**src/rtl/fifo_wr_arbiter.sv**
```systemverilog
// fifo_wr_arbiter: round-robin, burst-locking arbiter feeding the write port of an async FIFO
module fifo_wr_arbiter #(
  parameter int NumReq   = 4,
  parameter int Width    = 8,
  parameter int MaxBurst = 4
) (
  input  logic                    clk_wr,
  input  logic                    rst_n,
  input  logic [NumReq-1:0]       i_req_valid,
  input  logic [NumReq*Width-1:0] i_req_data,
  output logic [NumReq-1:0]       o_req_ready,
  output logic [NumReq-1:0]       o_grant,
  output logic                    o_wr_en,
  output logic [Width-1:0]        o_wr_data,
  input  logic                    i_full
);
  localparam int LW = $clog2(NumReq);
  typedef enum logic {IDLE, BURST} state_t;
  state_t           state;
  logic [LW-1:0]    last, win, sel;
  logic [LW:0]      sum;
  logic [7:0]       count;
  logic             found, hold_valid, can_accept, xfer;
  logic [Width-1:0] hold_data;
  // first valid requester after last, wrapping modulo NumReq
  always_comb begin
    win = last;
    found = 1'b0;
    sum = '0;
    for (int i = 1; i <= NumReq; i++) begin
      sum = {1'b0, last} + (LW+1)'(i);
      sum = sum >= (LW+1)'(NumReq) ? sum - (LW+1)'(NumReq) : sum;
      if (!found && i_req_valid[LW'(sum)]) begin
        found = 1'b1;
        win = LW'(sum);
      end
    end
  end
  // in a burst the owner is always last, so last doubles as the owner register
  assign sel         = state == BURST ? last : win;
  assign o_grant     = (rst_n && (state == BURST || found)) ? {{(NumReq-1){1'b0}}, 1'b1} << sel : '0;
  assign can_accept  = ~hold_valid | ~i_full;
  assign o_req_ready = o_grant & {NumReq{can_accept}};
  assign xfer        = |(o_req_ready & i_req_valid);
  assign o_wr_en     = hold_valid & ~i_full;
  assign o_wr_data   = hold_data;
  always_ff @(posedge clk_wr or negedge rst_n) begin
    if (!rst_n) begin
      state      <= IDLE;
      last       <= LW'(NumReq - 1);
      count      <= '0;
      hold_valid <= 1'b0;
      hold_data  <= '0;
    end else begin
      if (xfer) begin
        hold_data  <= i_req_data[sel*Width +: Width];
        hold_valid <= 1'b1;
      end else if (o_wr_en) hold_valid <= 1'b0;
      if (state == IDLE) begin
        if (xfer) begin
          last <= win;
          if (MaxBurst > 1) begin
            state <= BURST;
            count <= 8'd1;
          end
        end
      end else if (xfer) begin
        count <= count + 8'd1;
        state <= count + 8'd1 == 8'(MaxBurst) ? IDLE : BURST;
      end else if (!i_req_valid[last]) state <= IDLE;
    end
  end
endmodule

```
**config.mk**
```make
export PLATFORM = ihp-sg13g2
export DESIGN_NAME = fifo_wr_arbiter
export DESIGN_NICKNAME = d
export VERILOG_FILES = /design/src/rtl/fifo_wr_arbiter.sv
export SDC_FILE = /design/constraint.sdc
export NUM_CORES = 1
export LEC_CHECK = 0
export CAP_MARGIN = 20
export CORE_MARGIN = 22
export CORE_UTILIZATION = 59
export CTS_BUF_LIST = sg13g2_buf_4 sg13g2_buf_8
export DETAILED_ROUTE_END_ITERATION = 7
export DONT_BUFFER_PORTS = 1
export GPL_TIMING_DRIVEN = 0
export MAX_ROUTING_LAYER = Metal4
export PLACE_DENSITY = 0.79
export SYNTH_ARGS = -nofsm -noshare
export SYNTH_HDL_FRONTEND = slang
export SYNTH_SLANG_ARGS = --single-unit
```
**constraint.sdc**
```tcl
create_clock -name clk_wr -period 1.3 [get_ports clk_wr]
set_clock_uncertainty 0.1 [all_clocks]
set_input_delay 0.26 -clock clk_wr [delete_from_list [all_inputs] [get_ports clk_wr]]
set_output_delay 0.26 -clock clk_wr [all_outputs]
set_load 0.02 [all_outputs]
```
Word level (Yosys, flattened, before mapping)
Index checks and enable logic that the tools add are counted. W data, S select, Z words.

Register bits after elaboration: 20. Input bits: 39. Output and inout port bits: 17. Word-level logic and storage cells: 78.

$add $sub $neg: 9. Order comparisons: 9. Equal/unequal tests: 1. Shift operators: 2. Mux-type cells: 34. Bitwise logic cells: 7. Reduce and logical (&&, ||, !) cells: 11.

Operators with widths (count): $shiftx A32 B6 Y8 (1); $mux W8 (3); $mux W2 (9); $mux W1 (16); $lt A2 B3 Y1 const B (5); $ge A3 B3 Y1 const B (4); $bmux W1 S2 (5); $add A8 B1 Y8 const B (1); $and A4 B4 Y4 (2); $eq A8 B3 Y1 const B (1); $sub A2 B1 Y2 const B (4); $add A2 B2 Y3 const B (2); $logic_and A1 B1 Y1 (4); $mux W4 (1); $reduce_or A4 Y1 (1); $shl A1 B2 Y4 const A (1); $add A2 B1 Y3 const B (1); $add A2 B3 Y3 const B (1); $logic_not A1 Y1 (3); $not A1 Y1 (3); $reduce_and A2 Y1 (1); $reduce_bool A2 Y1 (1); $and A1 B1 Y1 (1); $logic_or A1 B1 Y1 (1); $or A1 B1 Y1 (1).

Logic depth before layout (Yosys ltp)
Gate-level depths: netlist of run 1.

Depth after elaboration: 23. Gate-level depth with buffers: 9. Gate-level depth less buffers: 6.

Worst setup path before layout of run 1
OpenSTA, ideal clock, no wires.

Path type: input -> output. Start point: input i_req_valid[1]. End point: output o_req_ready[1]. Arrival: 1.128 ns. Slack: -0.188 ns. Cell stages on the path: 8. Path through: buf_4 > nor2b_1 > a22oi_1 > nand3_1 > buf_2 > a21o_1 > nand2b_1 > a21oi_1.

Word-level cells in the longest chain between the ends: 16. Elaborated cells on any way between the ends: 28. Those cells by class: shift: 1; mux: 18; bitwise: 1; reduce/logical: 8.

RTL lines: start, declared (line 9) `input logic [NumReq-1:0] i_req_valid,`; $bmux W1 S2 (line 33) `if (!found && i_req_valid[LW'(sum)]) begin`; $mux W1 (implied by the code) (line 33); $mux W1 (line 33); $logic_not A1 Y1 (line 33); $logic_and A1 B1 Y1 (line 33); $mux W1 (line 33); $logic_not A1 Y1 (line 33); $logic_and A1 B1 Y1 (line 33); $mux W1 (line 33); $logic_not A1 Y1 (line 33); $logic_and A1 B1 Y1 (line 33); $mux W2 / $mux W1 (equally long branches) (line 33); $mux W2 / $logic_or A1 B1 Y1 (equally long branches) (line 40, 41); $shl A1 B2 Y4 / $logic_and A1 B1 Y1 (equally long branches) (line 41) `assign o_grant = (rst_n && (state == BURST || found)) ? {{(NumReq-1){1'b0}}, 1'b1} << sel : '0;`; $mux W4 (*) (line 41); $and A4 B4 Y4 (*) (line 43) `assign o_req_ready = o_grant & {NumReq{can_accept}};`; end, declared (line 11) `output logic [NumReq-1:0] o_req_ready,`.

Mark *: on every way between the ends. The rest lies on a longest branch, timed or not. The select of a mux whose other input is x is not followed.

Worst setup path after layout of run 1
Start point: register last[0]. End point: output o_req_ready[2].

Word-level cells in the longest chain between the ends: 19. Elaborated cells on any way between the ends: 44. Those cells by class: add/sub: 8; order compare: 4; shift: 1; mux: 22; bitwise: 1; reduce/logical: 8.

RTL lines: start, declared (line 20) `logic [LW-1:0] last, win, sel;`; start signal, assigned (line 50) `last <= LW'(NumReq - 1);`; start signal, assigned (line 61) `last <= win;`; $add A2 B1 Y3 (line 31) `sum = {1'b0, last} + (LW+1)'(i);`; $ge A3 B3 Y1 / $sub A2 B1 Y2 (equally long branches) (line 32) `sum = sum >= (LW+1)'(NumReq) ? sum - (LW+1)'(NumReq) : sum;`; $mux W2 (line 32); $bmux W1 S2 (line 33); $mux W1 (implied by the code) (line 33); $mux W1 (line 33); $logic_not A1 Y1 (line 33); $logic_and A1 B1 Y1 (line 33); [3 not listed]; $mux W1 (line 33); $logic_not A1 Y1 (line 33); $logic_and A1 B1 Y1 (line 33); $mux W2 / $mux W1 (equally long branches) (line 33); $mux W2 / $logic_or A1 B1 Y1 (equally long branches) (line 40, 41); $shl A1 B2 Y4 / $logic_and A1 B1 Y1 (equally long branches) (line 41); $mux W4 (*) (line 41); $and A4 B4 Y4 (*) (line 43).

Marks and branches as above.

==> impl_results.md, run 1 <==
- Port-buffer cells: 0
- Final critical-path share of the clock period: 132.1%
- Vias in the first global route: 1,516
- Post-synthesis simple-gate area fraction: 29.31%
- Reg2reg start: last[0]$_DFFE_PN1P_
- Worst-path clk slew: 0.04 ns
- Die Y: 113.2 um
- First-pass GRT wire length: 10,450 um
- Violated checks: negative setup slack
- Via count: 1,515
- Width of the die: 113.2 um
- Max Cap Violations: 0
- Mux cell area share after synthesis: 19.86%
- Initial Util: 60.45%
- Row cnt: 18
- Remaining DRCs: 0
- Global placement routability congestion: 0.8053
- Final min period: 1.718 ns
- Slew @ Worst Pin: 0.2083 ns
- Run status: complete, but fails checks
- R2R Path End: o_wr_data[2]$_DFFE_PN0P_
- Peak Freq: 582.2 MHz
- DRT Pass-1 Iters: 4
- Worst path slowest cell: dfrbpq_2
- Clock net sink count: 20
- Final Hold Fails: 0
- Die ar.: 12,810 sq um
- Crit path kind: flip-flop to primary output
- Hold WC Path Type: primary input to asynchronous set/reset pin
- Post-synthesis xor/xnor area fraction: 1.028%
- Metal2 Wirelength: 3273 um
- Power per cell area: 1233 nW/um^2
- R2r worst-path depth: 11
- Largest net degree at the start of global routing: 23
- Min Hold Slack: 0.06927 ns
- Share of cells above drive strength 1: 25.98%
- Critical Path End Type: primary output
- I/O pins: 56
- Setup Slack @ Placement: -0.5459 ns
- Synth warn: 1
- H-tree levels: 2
- Antenna diode count: 0
- Fin. max-slew vios: 0
- Initial antenna violation count: 0
- Unrepaired setup endpoints after global routing: yes
- Commonest non-fill, non-tap cell in the layout: dfrbpq_1
- Syn nets: 215
- Tap Cells: 0
- Critical path buffers and inverters: 2
- Avg Vias per Cell: 7.426
- Busiest grt layer: Metal2
- GR Util Metal2: 18.96%
- Metal3 WL post-DR: 3124 um
- Syn_area_per_cell: 16.04 sq um
- Overall power: 4.088 mW
- Combinational family with the most area after synthesis: simple AND/OR/NAND/NOR gates
- GRT Util Overall: 10.45%
- Synthesized cell area: 2823 sq um
- Area of the core: 4670 sq um
- Max-fanout violation count: 0
- Fin nets: 245
- Crit-path max FO: 7
- Most frequent cells in the layout: dfrbpq_1, nand3_1, buf_2
- Complex-gate fraction of the synthesized area: 8.671%
- Worst-Skew Late Latency: 0.19 ns
- Longest Clk Path Bufs: 2
- Slew headroom: 91.69%
- Setup ws final: -0.4175 ns
- Max VDD drop: 0.01415 V
- Top_reg_cell synth: dfrbpq_1
- Synth cell types: 30
- Post-DP HPWL: 5017 um
- CTS Buf Count: 5
- Post-Layout Cell Count: 204
- Cts-stage hold buffer count: 0
- CP Depth: 8
- P_leak: 112.2 nW
- Metal3 Use GR: 11.56%
- Slowest Stage Delay on Critical Path: 0.20 ns
- Routed Antenna Nets: 0
- Critical path arrival: 1.36 ns
- DP Cell Count: 185
- Synth Register Bits: 20
- Final setup vio count: 28
- Required time of the worst setup path: 0.94 ns
- Setup slack, reg-to-reg: -0.31 ns
- Register area share after synthesis: 34.71%
- Fin util: 71.02%
- Post-Synthesis Cells: 176
- Worst-path cell chain: buf_8 > and2_2 > a22oi_1 > buf_1 > nand4_1 > or3_1 > mux2_1 > nor2_2
- Iter 0 DRT Violations: 151
- CTS tree: built
- Family with the most delay on the worst path: simple AND/OR/NAND/NOR gates
- WL/cell: 33.24 um
- Area grow syn2layout: 17.48%
- Worst Setup Start Kind: flip-flop
- Final wirelength: 6781 um
- Metal4 usage: 0.4247%
- Metal4 WL: 383 um
- Grt ovf: 0
- Root Driver: buf_4
==> kinds of logic (layout without fill, tap and decap cells) <==
| family | count (synthesis) | after routing |
|---|---|---|
| AO/OA/AOI/OAI | 24 | 24 |
| buffers and inverters | 18 | 46 |
| AND/OR/NAND/NOR | 91 | 91 |
| flip-flops | 20 | 20 |
| XOR/XNOR | 2 | 2 |
| multiplexers | 21 | 21 |
==> worst reg2reg max path, stage delays in order, from the launching register on <==
cell      delay, ns
dfrbpq_2       0.20
buf_8          0.08
and2_1         0.07
a22oi_1        0.09
nand3_1        0.10
buf_2          0.12
buf_2          0.09
buf_8          0.08
a221oi_1       0.17
buf_2          0.15
buf_8          0.09
mux2_1         0.15
==> flip-flops by register name (all words and copies together) (netlist names) <==
name        cells
count           8
hold_valid      1
state           1
last            2
o_wr_data       8
==> power breakdown <==
| group | switching, mW | internal (mW) | total [mW] |
|---|---|---|---|
| Clock | 0.137 | 0.141 | 0.278 |
| Combinational | 0.974 | 1.32 | 2.30 |
| Sequential | 0.250 | 1.26 | 1.51 |
| Total | 1.36 | 2.73 | 4.09 |
==> routing by layer <==
| layer | up-vias | part of all wire (%) |
|---|---|---|
| Metal2 | 724 | 48 |
| Metal1 | 717 | - |
| Metal3 | 74 | 46 |
| Metal4 | 0 | 5.6 |
| Metal5 | - | 0 |
==> cells in the mapped netlist (all sizes together) (2+ instances only) <==
cell / n / area share [%]
inv: 6 / 1.2
nor2b: 7 / 2.2
or2: 2 / 0.64
xor2: 2 / 1.0
nand3: 15 / 4.8
nand4: 5 / 1.9
a22oi: 4 / 1.5
a21oi: 10 / 3.2
mux2: 12 / 7.7
o21ai: 5 / 1.6
mux4: 9 / 12
or4: 2 / 1.0
nand3b: 3 / 1.3
and2: 7 / 2.3
nand2: 11 / 2.8
dfrbpq: 20 / 35
nand2b: 10 / 3.2
a21o: 4 / 1.8
and3: 2 / 0.90
nor3: 8 / 2.6
nor2: 16 / 4.1
buf: 12 / 5.3
==> worst max path at each step <==
stage / from / end / slack (ns)
2_1_floorplan: i_req_valid[1] / o_req_ready[1] / -0.16
3_3_place_gp: i_req_valid[1] / o_req_ready[0] / -0.25
3_5_place_dp: i_req_valid[1] / o_wr_data[5]$_DFFE_PN0P_ / -0.55
4_1_cts: last[0]$_DFFE_PN1P_ / o_req_ready[1] / -0.37
5_1_grt: last[0]$_DFFE_PN1P_ / o_req_ready[2] / -0.50
6_report: last[0]$_DFFE_PN1P_ / o_req_ready[2] / -0.42
==> what timing repair did <==
item	CTS	global route
resized for setup	35	15
endpoints found under the setup margin	28	28
setup buffers	16	2
pin swaps	14	7
==> area by class of cell <==
cell class / count / area [sq um]
plain buffers: 9 / 148.8
flip-flops and latches: 20 / 983.4
inverters: 6 / 36.29
clock buffers: 5 / 72.58
multi-input cells: 138 / 1733
repair buffers: 26 / 342.9
fillers: 203 / 1354
==> per-stage QoR <==
| stage | setup TNS, ns | instance area, sq um |
|---|---|---|
| 2_1_floorplan | -2.128 | 2890 |
| 3_3_place_gp | -4.986 | 2890 |
| 3_5_place_dp | -12.07 | 2956 |
| 4_1_cts | -7.117 | 3239 |
| 5_1_grt | -10.47 | 3317 |
| 6_report | -8.355 | 3317 |
No activity file was read; power rests on OpenSTA's default activity.
==> inputs of run 2 (changes only) <==
--- a/config.mk
+++ b/config.mk
@@ -5,15 +5,15 @@
 export SDC_FILE = /design/constraint.sdc
 export NUM_CORES = 1
 export LEC_CHECK = 0
-export CAP_MARGIN = 20
+export CAP_MARGIN = 30
 export CORE_MARGIN = 22
-export CORE_UTILIZATION = 59
+export CORE_UTILIZATION = 60
 export CTS_BUF_LIST = sg13g2_buf_4 sg13g2_buf_8
 export DETAILED_ROUTE_END_ITERATION = 7
 export DONT_BUFFER_PORTS = 1
 export GPL_TIMING_DRIVEN = 0
 export MAX_ROUTING_LAYER = Metal4
-export PLACE_DENSITY = 0.79
+export PLACE_DENSITY = 0.78
 export SYNTH_ARGS = -nofsm -noshare
 export SYNTH_HDL_FRONTEND = slang
 export SYNTH_SLANG_ARGS = --single-unit
==> constraint.sdc (replaced) <==
create_clock -name clk_wr -period 1.9 [get_ports clk_wr]
set_clock_uncertainty 0.1 [all_clocks]
set_input_delay 0.38 -clock clk_wr [delete_from_list [all_inputs] [get_ports clk_wr]]
set_output_delay 0.38 -clock clk_wr [all_outputs]
set_load 0.02 [all_outputs]
==> impl_results.md, run 2 (synthesized netlist as in run 1, its figures left out) <==
- Commonest non-fill, non-tap cell in the layout: dfrbpq_1 (unchanged)
- Peak Freq: 518.3 MHz
- Run status: complete, but fails checks (unchanged)
- CTS tree: built (unchanged)
- Worst Setup Start Kind: primary input (was flip-flop)
- Max VDD drop: 0.007508 V (was 0.01415 V)
- Logic pwr share: 53.0% (was 56.2%)
- CTS Buf Count: 5 (unchanged)
- Max-fanout violation count: 0 (unchanged)
- Final wirelength: 6366 um (was 6781 um)
- Critical Path End Type: primary output (unchanged)
- Fin nets: 242 (was 245)
- I/O pins: 56 (unchanged)
- Port-buffer cells: 0 (unchanged)
- Final min period: 1.929 ns
- Initial Util: 64.46% (was 60.45%)
- Final critical-path share of the clock period: 101.5%
- Unrepaired setup endpoints after global routing: yes (unchanged)
- Worst-path cell chain: buf_16 > buf_16 > nor2b_2 > a22oi_1 > nand4_1 > or3_1 > mux2_1 > nor2_2 (was buf_8 > and2_2 > a22oi_1 > buf_1 > nand4_1 > or3_1 > mux2_1 > nor2_2)
- Row cnt: 17 (was 18)
- Pint: 1.740 mW (was 2.728 mW)
- Via count: 1,440 (was 1,515)
- Avg Vias per Cell: 7.164 (was 7.426)
- Area of the core: 4380 sq um (was 4670 sq um)
- Share of cells above drive strength 1: 18.91% (was 25.98%)
- Width of the die: 112.6 um (was 113.2 um)
- Power per cell area: 813.0 nW/um^2 (was 1233 nW/um^2)
- Grt ovf: 0 (unchanged)
- Setup slack, reg-to-reg: 0.16 ns (was -0.31 ns)
- Setup ws final: -0.02931 ns (was -0.4175 ns)
- WL/cell: 31.67 um (was 33.24 um)
- Overall power: 2.604 mW (was 4.088 mW)
- DRT Pass-1 Iters: 4 (unchanged)
- Critical path arrival: 1.45 ns (was 1.36 ns)
- Root Driver: buf_4 (unchanged)
- Die ar.: 12,680 sq um (was 12,810 sq um)
- Crit-path max FO: 4 (was 7)
- Remaining DRCs: 0 (unchanged)
- First-pass GRT wire length: 9554 um (was 10,450 um)
- Global placement routability congestion: 0.8296 (was 0.8053)
- Worst-path clk slew: 0.04 ns (about the same)
- Iter 0 DRT Violations: 95 (was 151)
- Hold WC Path Type: primary input to asynchronous set/reset pin (unchanged)
- Largest net degree at the start of global routing: 23 (unchanged)
- Slew @ Worst Pin: 0.2606 ns (was 0.2083 ns)
- Post-DP HPWL: 4903 um (was 5017 um)
- Slew headroom: 89.61% (was 91.69%)
- Sw frac: 33.15% (was 33.26%)
- Required time of the worst setup path: 1.42 ns (was 0.94 ns)
- Area grow syn2layout: 13.43% (was 17.48%)
- H-tree levels: 2 (unchanged)
- Max Cap Violations: 0 (unchanged)
- Initial antenna violation count: 0 (unchanged)
- Crit path kind: primary input to primary output (was flip-flop to primary output)
- Cts-stage hold buffer count: 0 (unchanged)
- Most frequent cells in the layout: dfrbpq_1, nand3_1, buf_1 (was dfrbpq_1, nand3_1, buf_2)
- Violated checks: negative setup slack (unchanged)
- Worst path slowest cell: nand4_1 (was dfrbpq_2)
- Seq pwr share: 40.0% (was 37.0%)
- P_leak: 96.04 nW (was 112.2 nW)
- Setup TNS: -0.05410 ns (was -8.355 ns)
- Critical path buffers and inverters: 2 (unchanged)
- Family with the most delay on the worst path: simple AND/OR/NAND/NOR gates (unchanged)
- Longest Clk Path Bufs: 2 (unchanged)
- Psw: 0.8631 mW (was 1.360 mW)
- Vias in the first global route: 1,428 (was 1,516)
- Slowest Stage Delay on Critical Path: 0.22 ns (was 0.20 ns)
- Fin. max-slew vios: 0 (unchanged)
- Clock share of power: 7.1% (was 6.8%)
- Design area: 3202 sq um (was 3317 sq um)
- Critical path's most frequent cell: buf_16
- Routed Antenna Nets: 0 (unchanged)
- Placed cell area: 2889 sq um (was 2956 sq um)
- Die Y: 112.6 um (was 113.2 um)
- Antenna diode count: 0 (unchanged)
- Tap Cells: 0 (unchanged)
- GRT Util Overall: 9.628% (was 10.45%)
- Worst-Skew Late Latency: 0.19 ns (about the same)
- Clock net sink count: 20 (unchanged)
- Final setup vio count: 4 (was 28)
- Min Hold Slack: 0.1901 ns (was 0.06927 ns)
- Final Hold Fails: 0 (unchanged)
==> run 2: cell types whose count changed in the layout (fill, tap and decap cells not counted), moves of 2 or more <==
cell and delta:
buf_16 +2, nor3_1 +2, buf_2 -3, a21oi_2 -2, a21oi_1 +2, buf_8 -8
buf_1 +7, nor3_2 -2
==> run 2: layer usage <==
metal,up-vias,wire (um),track usage (%)
Metal3,62,3091,11.79
Metal5,-,0,-
Metal4,0,262,0
Metal2,671,3012,16.37
Metal1,707,-,-
==> run 2: power groups by stage <==
stage | Clock [mW] | Sequential (mW) | Combinational (mW)
floorplan | 0 | 0.989 | 1.07
global placement | 0 | 1.03 | 1.19
detailed placement | 0 | 1.04 | 1.26
CTS | 0.188 | 1.03 | 1.31
global route | 0.203 | 1.06 | 1.47
finish | 0.184 | 1.04 | 1.38
==> run 2: layout make-up <==
| class | count | area (sq um) |
|---|---|---|
| multi-input combinational | 138 | 1709 |
| buffer | 10 | 132.5 |
| clock buffer | 5 | 72.58 |
| fill | 199 | 1178 |
| timing repair buffer | 22 | 270.3 |
| inverter | 6 | 34.47 |
| sequential | 20 | 983.4 |
==> run 2: path summary, 6_finish.rpt <==
kind                                              from                      to  depth (start not counted)
worst max register to register     last[0]$_DFFE_PN1P_    count[5]$_DFFE_PN0P_                         11
worst min-delay path                             rst_n    count[2]$_DFFE_PN0P_                          0
worst min register to register  hold_valid$_DFFE_PN0P_  hold_valid$_DFFE_PN0P_                          2
min in group clk_wr                             i_full  hold_valid$_DFFE_PN0P_                          2
worst max-delay path                    i_req_valid[1]              o_grant[3]                          8
max in group asynchronous                        rst_n    count[7]$_DFFE_PN0P_                          0
==> run 2: per-stage QoR <==
stage / setup WS (ns) / instances / utilization (%)
after detailed placement: -0.1004 / 185 / 65.95
after global placement: 0.06762 / 176 / 64.46
final: -0.02931 / 201 / 73.12
after floorplan: 0.1718 / 176 / -
after CTS: 0.002955 / 194 / 69.30
after global routing: -0.08956 / 201 / 73.12
==> run 2: what timing repair did <==
| action | CTS | global route |
|---|---|---|
| setup endpoints to repair | 8 | 23 |
| setup buffers | 4 | 9 |
| resized for setup | 14 | 21 |
| cloned | 0 | 0 |
| pin swaps | 3 | 8 |
==> inputs of run 3 (changes only) <==
--- a/config.mk
+++ b/config.mk
@@ -14,6 +14,8 @@
 export GPL_TIMING_DRIVEN = 0
 export MAX_ROUTING_LAYER = Metal4
 export PLACE_DENSITY = 0.78
+export REMOVE_ABC_BUFFERS = 1
+export SLEW_MARGIN = 20
 export SYNTH_ARGS = -nofsm -noshare
 export SYNTH_HDL_FRONTEND = slang
 export SYNTH_SLANG_ARGS = --single-unit
==> impl_results.md, run 3 (synthesized netlist as in run 1, its figures left out) <==
- Remaining DRCs: 0 (unchanged)
- Fin util: 71.29% (was 73.12%)
- Max Cap Violations: 0 (unchanged)
- Slew @ Worst Pin: 0.3224 ns (was 0.2606 ns)
- Metal4 WL: 709 um (was 262 um)
- Metal2 Wirelength: 3932 um (was 3012 um)
- Via count: 1,461 (was 1,440)
- DP Cell Count: 175 (was 185)
- WL/cell: 34.63 um (was 31.67 um)
- Min Hold Slack: 0.1894 ns (was 0.1901 ns)
- Final wirelength: 6891 um (was 6366 um)
- Metal3 WL post-DR: 2249 um (was 3091 um)
- Cts-stage hold buffer count: 0 (unchanged)
- Share of cells above drive strength 1: 15.58% (was 18.91%)
- Crit path kind: flip-flop to primary output (was primary input to primary output)
- Row cnt: 17 (unchanged)
- Power per cell area: 859.6 nW/um^2 (was 813.0 nW/um^2)
- Global placement routability congestion: 0.6372 (was 0.8296)
- Area grow syn2layout: 10.60% (was 13.43%)
- Initial antenna violation count: 0 (unchanged)
- Final setup vio count: 0 (was 4)
- Root Driver: buf_4 (unchanged)
- DRT Pass-1 Iters: 4 (unchanged)
- Setup ws final: 0.01787 ns (was -0.02931 ns)
- Tap Cells: 0 (unchanged)
- Critical Path End Type: primary output (unchanged)
- Setup Slack @ Placement: -0.4864 ns (was -0.1004 ns)
- Iter 0 DRT Violations: 141 (was 95)
- Required time of the worst setup path: 1.42 ns (about the same)
- Worst-path clk slew: 0.04 ns (about the same)
- H-tree levels: 2 (unchanged)
- Final critical-path share of the clock period: 99.06% (was 101.5%)
- Initial Util: 64.46% (unchanged)
- Max-fanout violation count: 0 (unchanged)
- Width of the die: 112.6 um (unchanged)
- DR top layer: Metal4 (unchanged)
- Area of the multi-input gates: 1706 sq um (was 1709 sq um)
- Hold WC Path Type: primary input to asynchronous set/reset pin (unchanged)
- Vias in the first global route: 1,390 (was 1,428)
- Port-buffer cells: 0 (unchanged)
- Fin. max-slew vios: 0 (unchanged)
- Post-Layout Cell Count: 199 (was 201)
- Final min period: 1.882 ns (was 1.929 ns)
- First-pass GRT wire length: 9936 um (was 9554 um)
- Fillers: 204 (was 199)
- Run status: completed (was complete, but fails checks)
- Worst Setup Start Kind: flip-flop (was primary input)
- Area of the core: 4380 sq um (unchanged)
- Post-DP HPWL: 4914 um (was 4903 um)
- Most frequent cells in the layout: dfrbpq_1, buf_1, nand3_1 (was dfrbpq_1, nand3_1, buf_1)
- Slew headroom: 87.14% (was 89.61%)
- CTS tree: built (unchanged)
- Setup TNS: 0 ns (was -0.05410 ns)
- Longest Clk Path Bufs: 2 (unchanged)
- Antenna diode count: 0 (unchanged)
- Largest net degree at the start of global routing: 23 (unchanged)
- Worst-Skew Late Latency: 0.18 ns (was 0.19 ns)
- Crit-path max FO: 8 (was 4)
- Reg area: 983.4 sq um (unchanged)
- Clock net sink count: 20 (unchanged)
- I/O pins: 56 (unchanged)
- Die ar.: 12,680 sq um (unchanged)
- Critical path arrival: 1.40 ns (was 1.45 ns)
- GRT Util Overall: 10.13% (was 9.628%)
- Avg Vias per Cell: 7.342 (was 7.164)
- CTS Buf Count: 5 (unchanged)
- Routed Antenna Nets: 0 (unchanged)
- Die Y: 112.6 um (unchanged)
- P_leak: 98.09 nW (was 96.04 nW)
- Final Hold Fails: 0 (unchanged)
- Grt ovf: 0 (unchanged)
- Unrepaired setup endpoints after global routing: yes (unchanged)
- Max VDD drop: 0.005724 V (was 0.007508 V)
- Peak Freq: 531.3 MHz (was 518.3 MHz)
- Fin nets: 240 (was 242)
run 3: cell types whose count changed in the layout (fill, tap and decap cells not counted), sizes merged:
| cell | change |
|---|---|
| buf | -2 |
run 3: layout make-up:
| cell class | instances | share of cell area (%) |
|---|---|---|
| Inverter | 6 | 1.046 |
| Timing Repair Buffer | 30 | 10.52 |
| Sequential cell | 20 | 31.49 |
| Multi-Input combinational cell | 138 | 54.62 |
| Clock buffer | 5 | 2.324 |
run 3: worst paths after layout:
check	from	cells after the start	to	slack, ns
worst min register to register	hold_valid$_DFFE_PN0P_	2	hold_valid$_DFFE_PN0P_	0.25
min in group clk_wr	hold_valid$_DFFE_PN0P_	2	hold_valid$_DFFE_PN0P_	0.25
max in group asynchronous	rst_n	0	count[2]$_DFFE_PN0P_	1.48
worst max-delay path	last[0]$_DFFE_PN1P_	9	o_grant[1]	0.02
worst min-delay path	rst_n	0	count[6]$_DFFE_PN0P_	0.19
worst max register to register	last[0]$_DFFE_PN1P_	11	o_wr_data[7]$_DFFE_PN0P_	0.09
run 3: stage by stage:
| step | instance area (sq um) | total power [mW] |
|---|---|---|
| after detailed placement | 2754 | 2.206 |
| after CTS | 3010 | 2.556 |
| after global placement | 2674 | 2.126 |
| after global routing | 3123 | 2.824 |
| after floorplan | 2674 | 1.968 |
| final | 3123 | 2.684 |
run 3: power by group:
group | internal [mW] | switching (mW)
registers | 0.866 | 0.177
logic | 0.844 | 0.614
clock network | 0.0966 | 0.0871
run 3: what timing repair did:
action                     4_1_cts  5_1_grt
setup buffers                   13        9
gates resized for setup         21       10
pin swaps                        7       10
setup endpoints to repair       26       19
run 3: per-layer routing:
layer,up-vias,global-route usage (%)
Metal1,706,-
Metal2,680,20.37
Metal3,75,8.965
Metal4,0,1.460
Metal5,-,-
run 3: worst max-delay path, stage by stage, from the launching register on:
cell and delay [ns]:
dfrbpq_2 0.21, buf_8 0.09, and2_2 0.09, a22oi_1 0.12
nand3_1 0.11, buf_4 0.11, buf_8 0.08, a21o_1 0.11
o21ai_1 0.15, a21oi_2 0.14
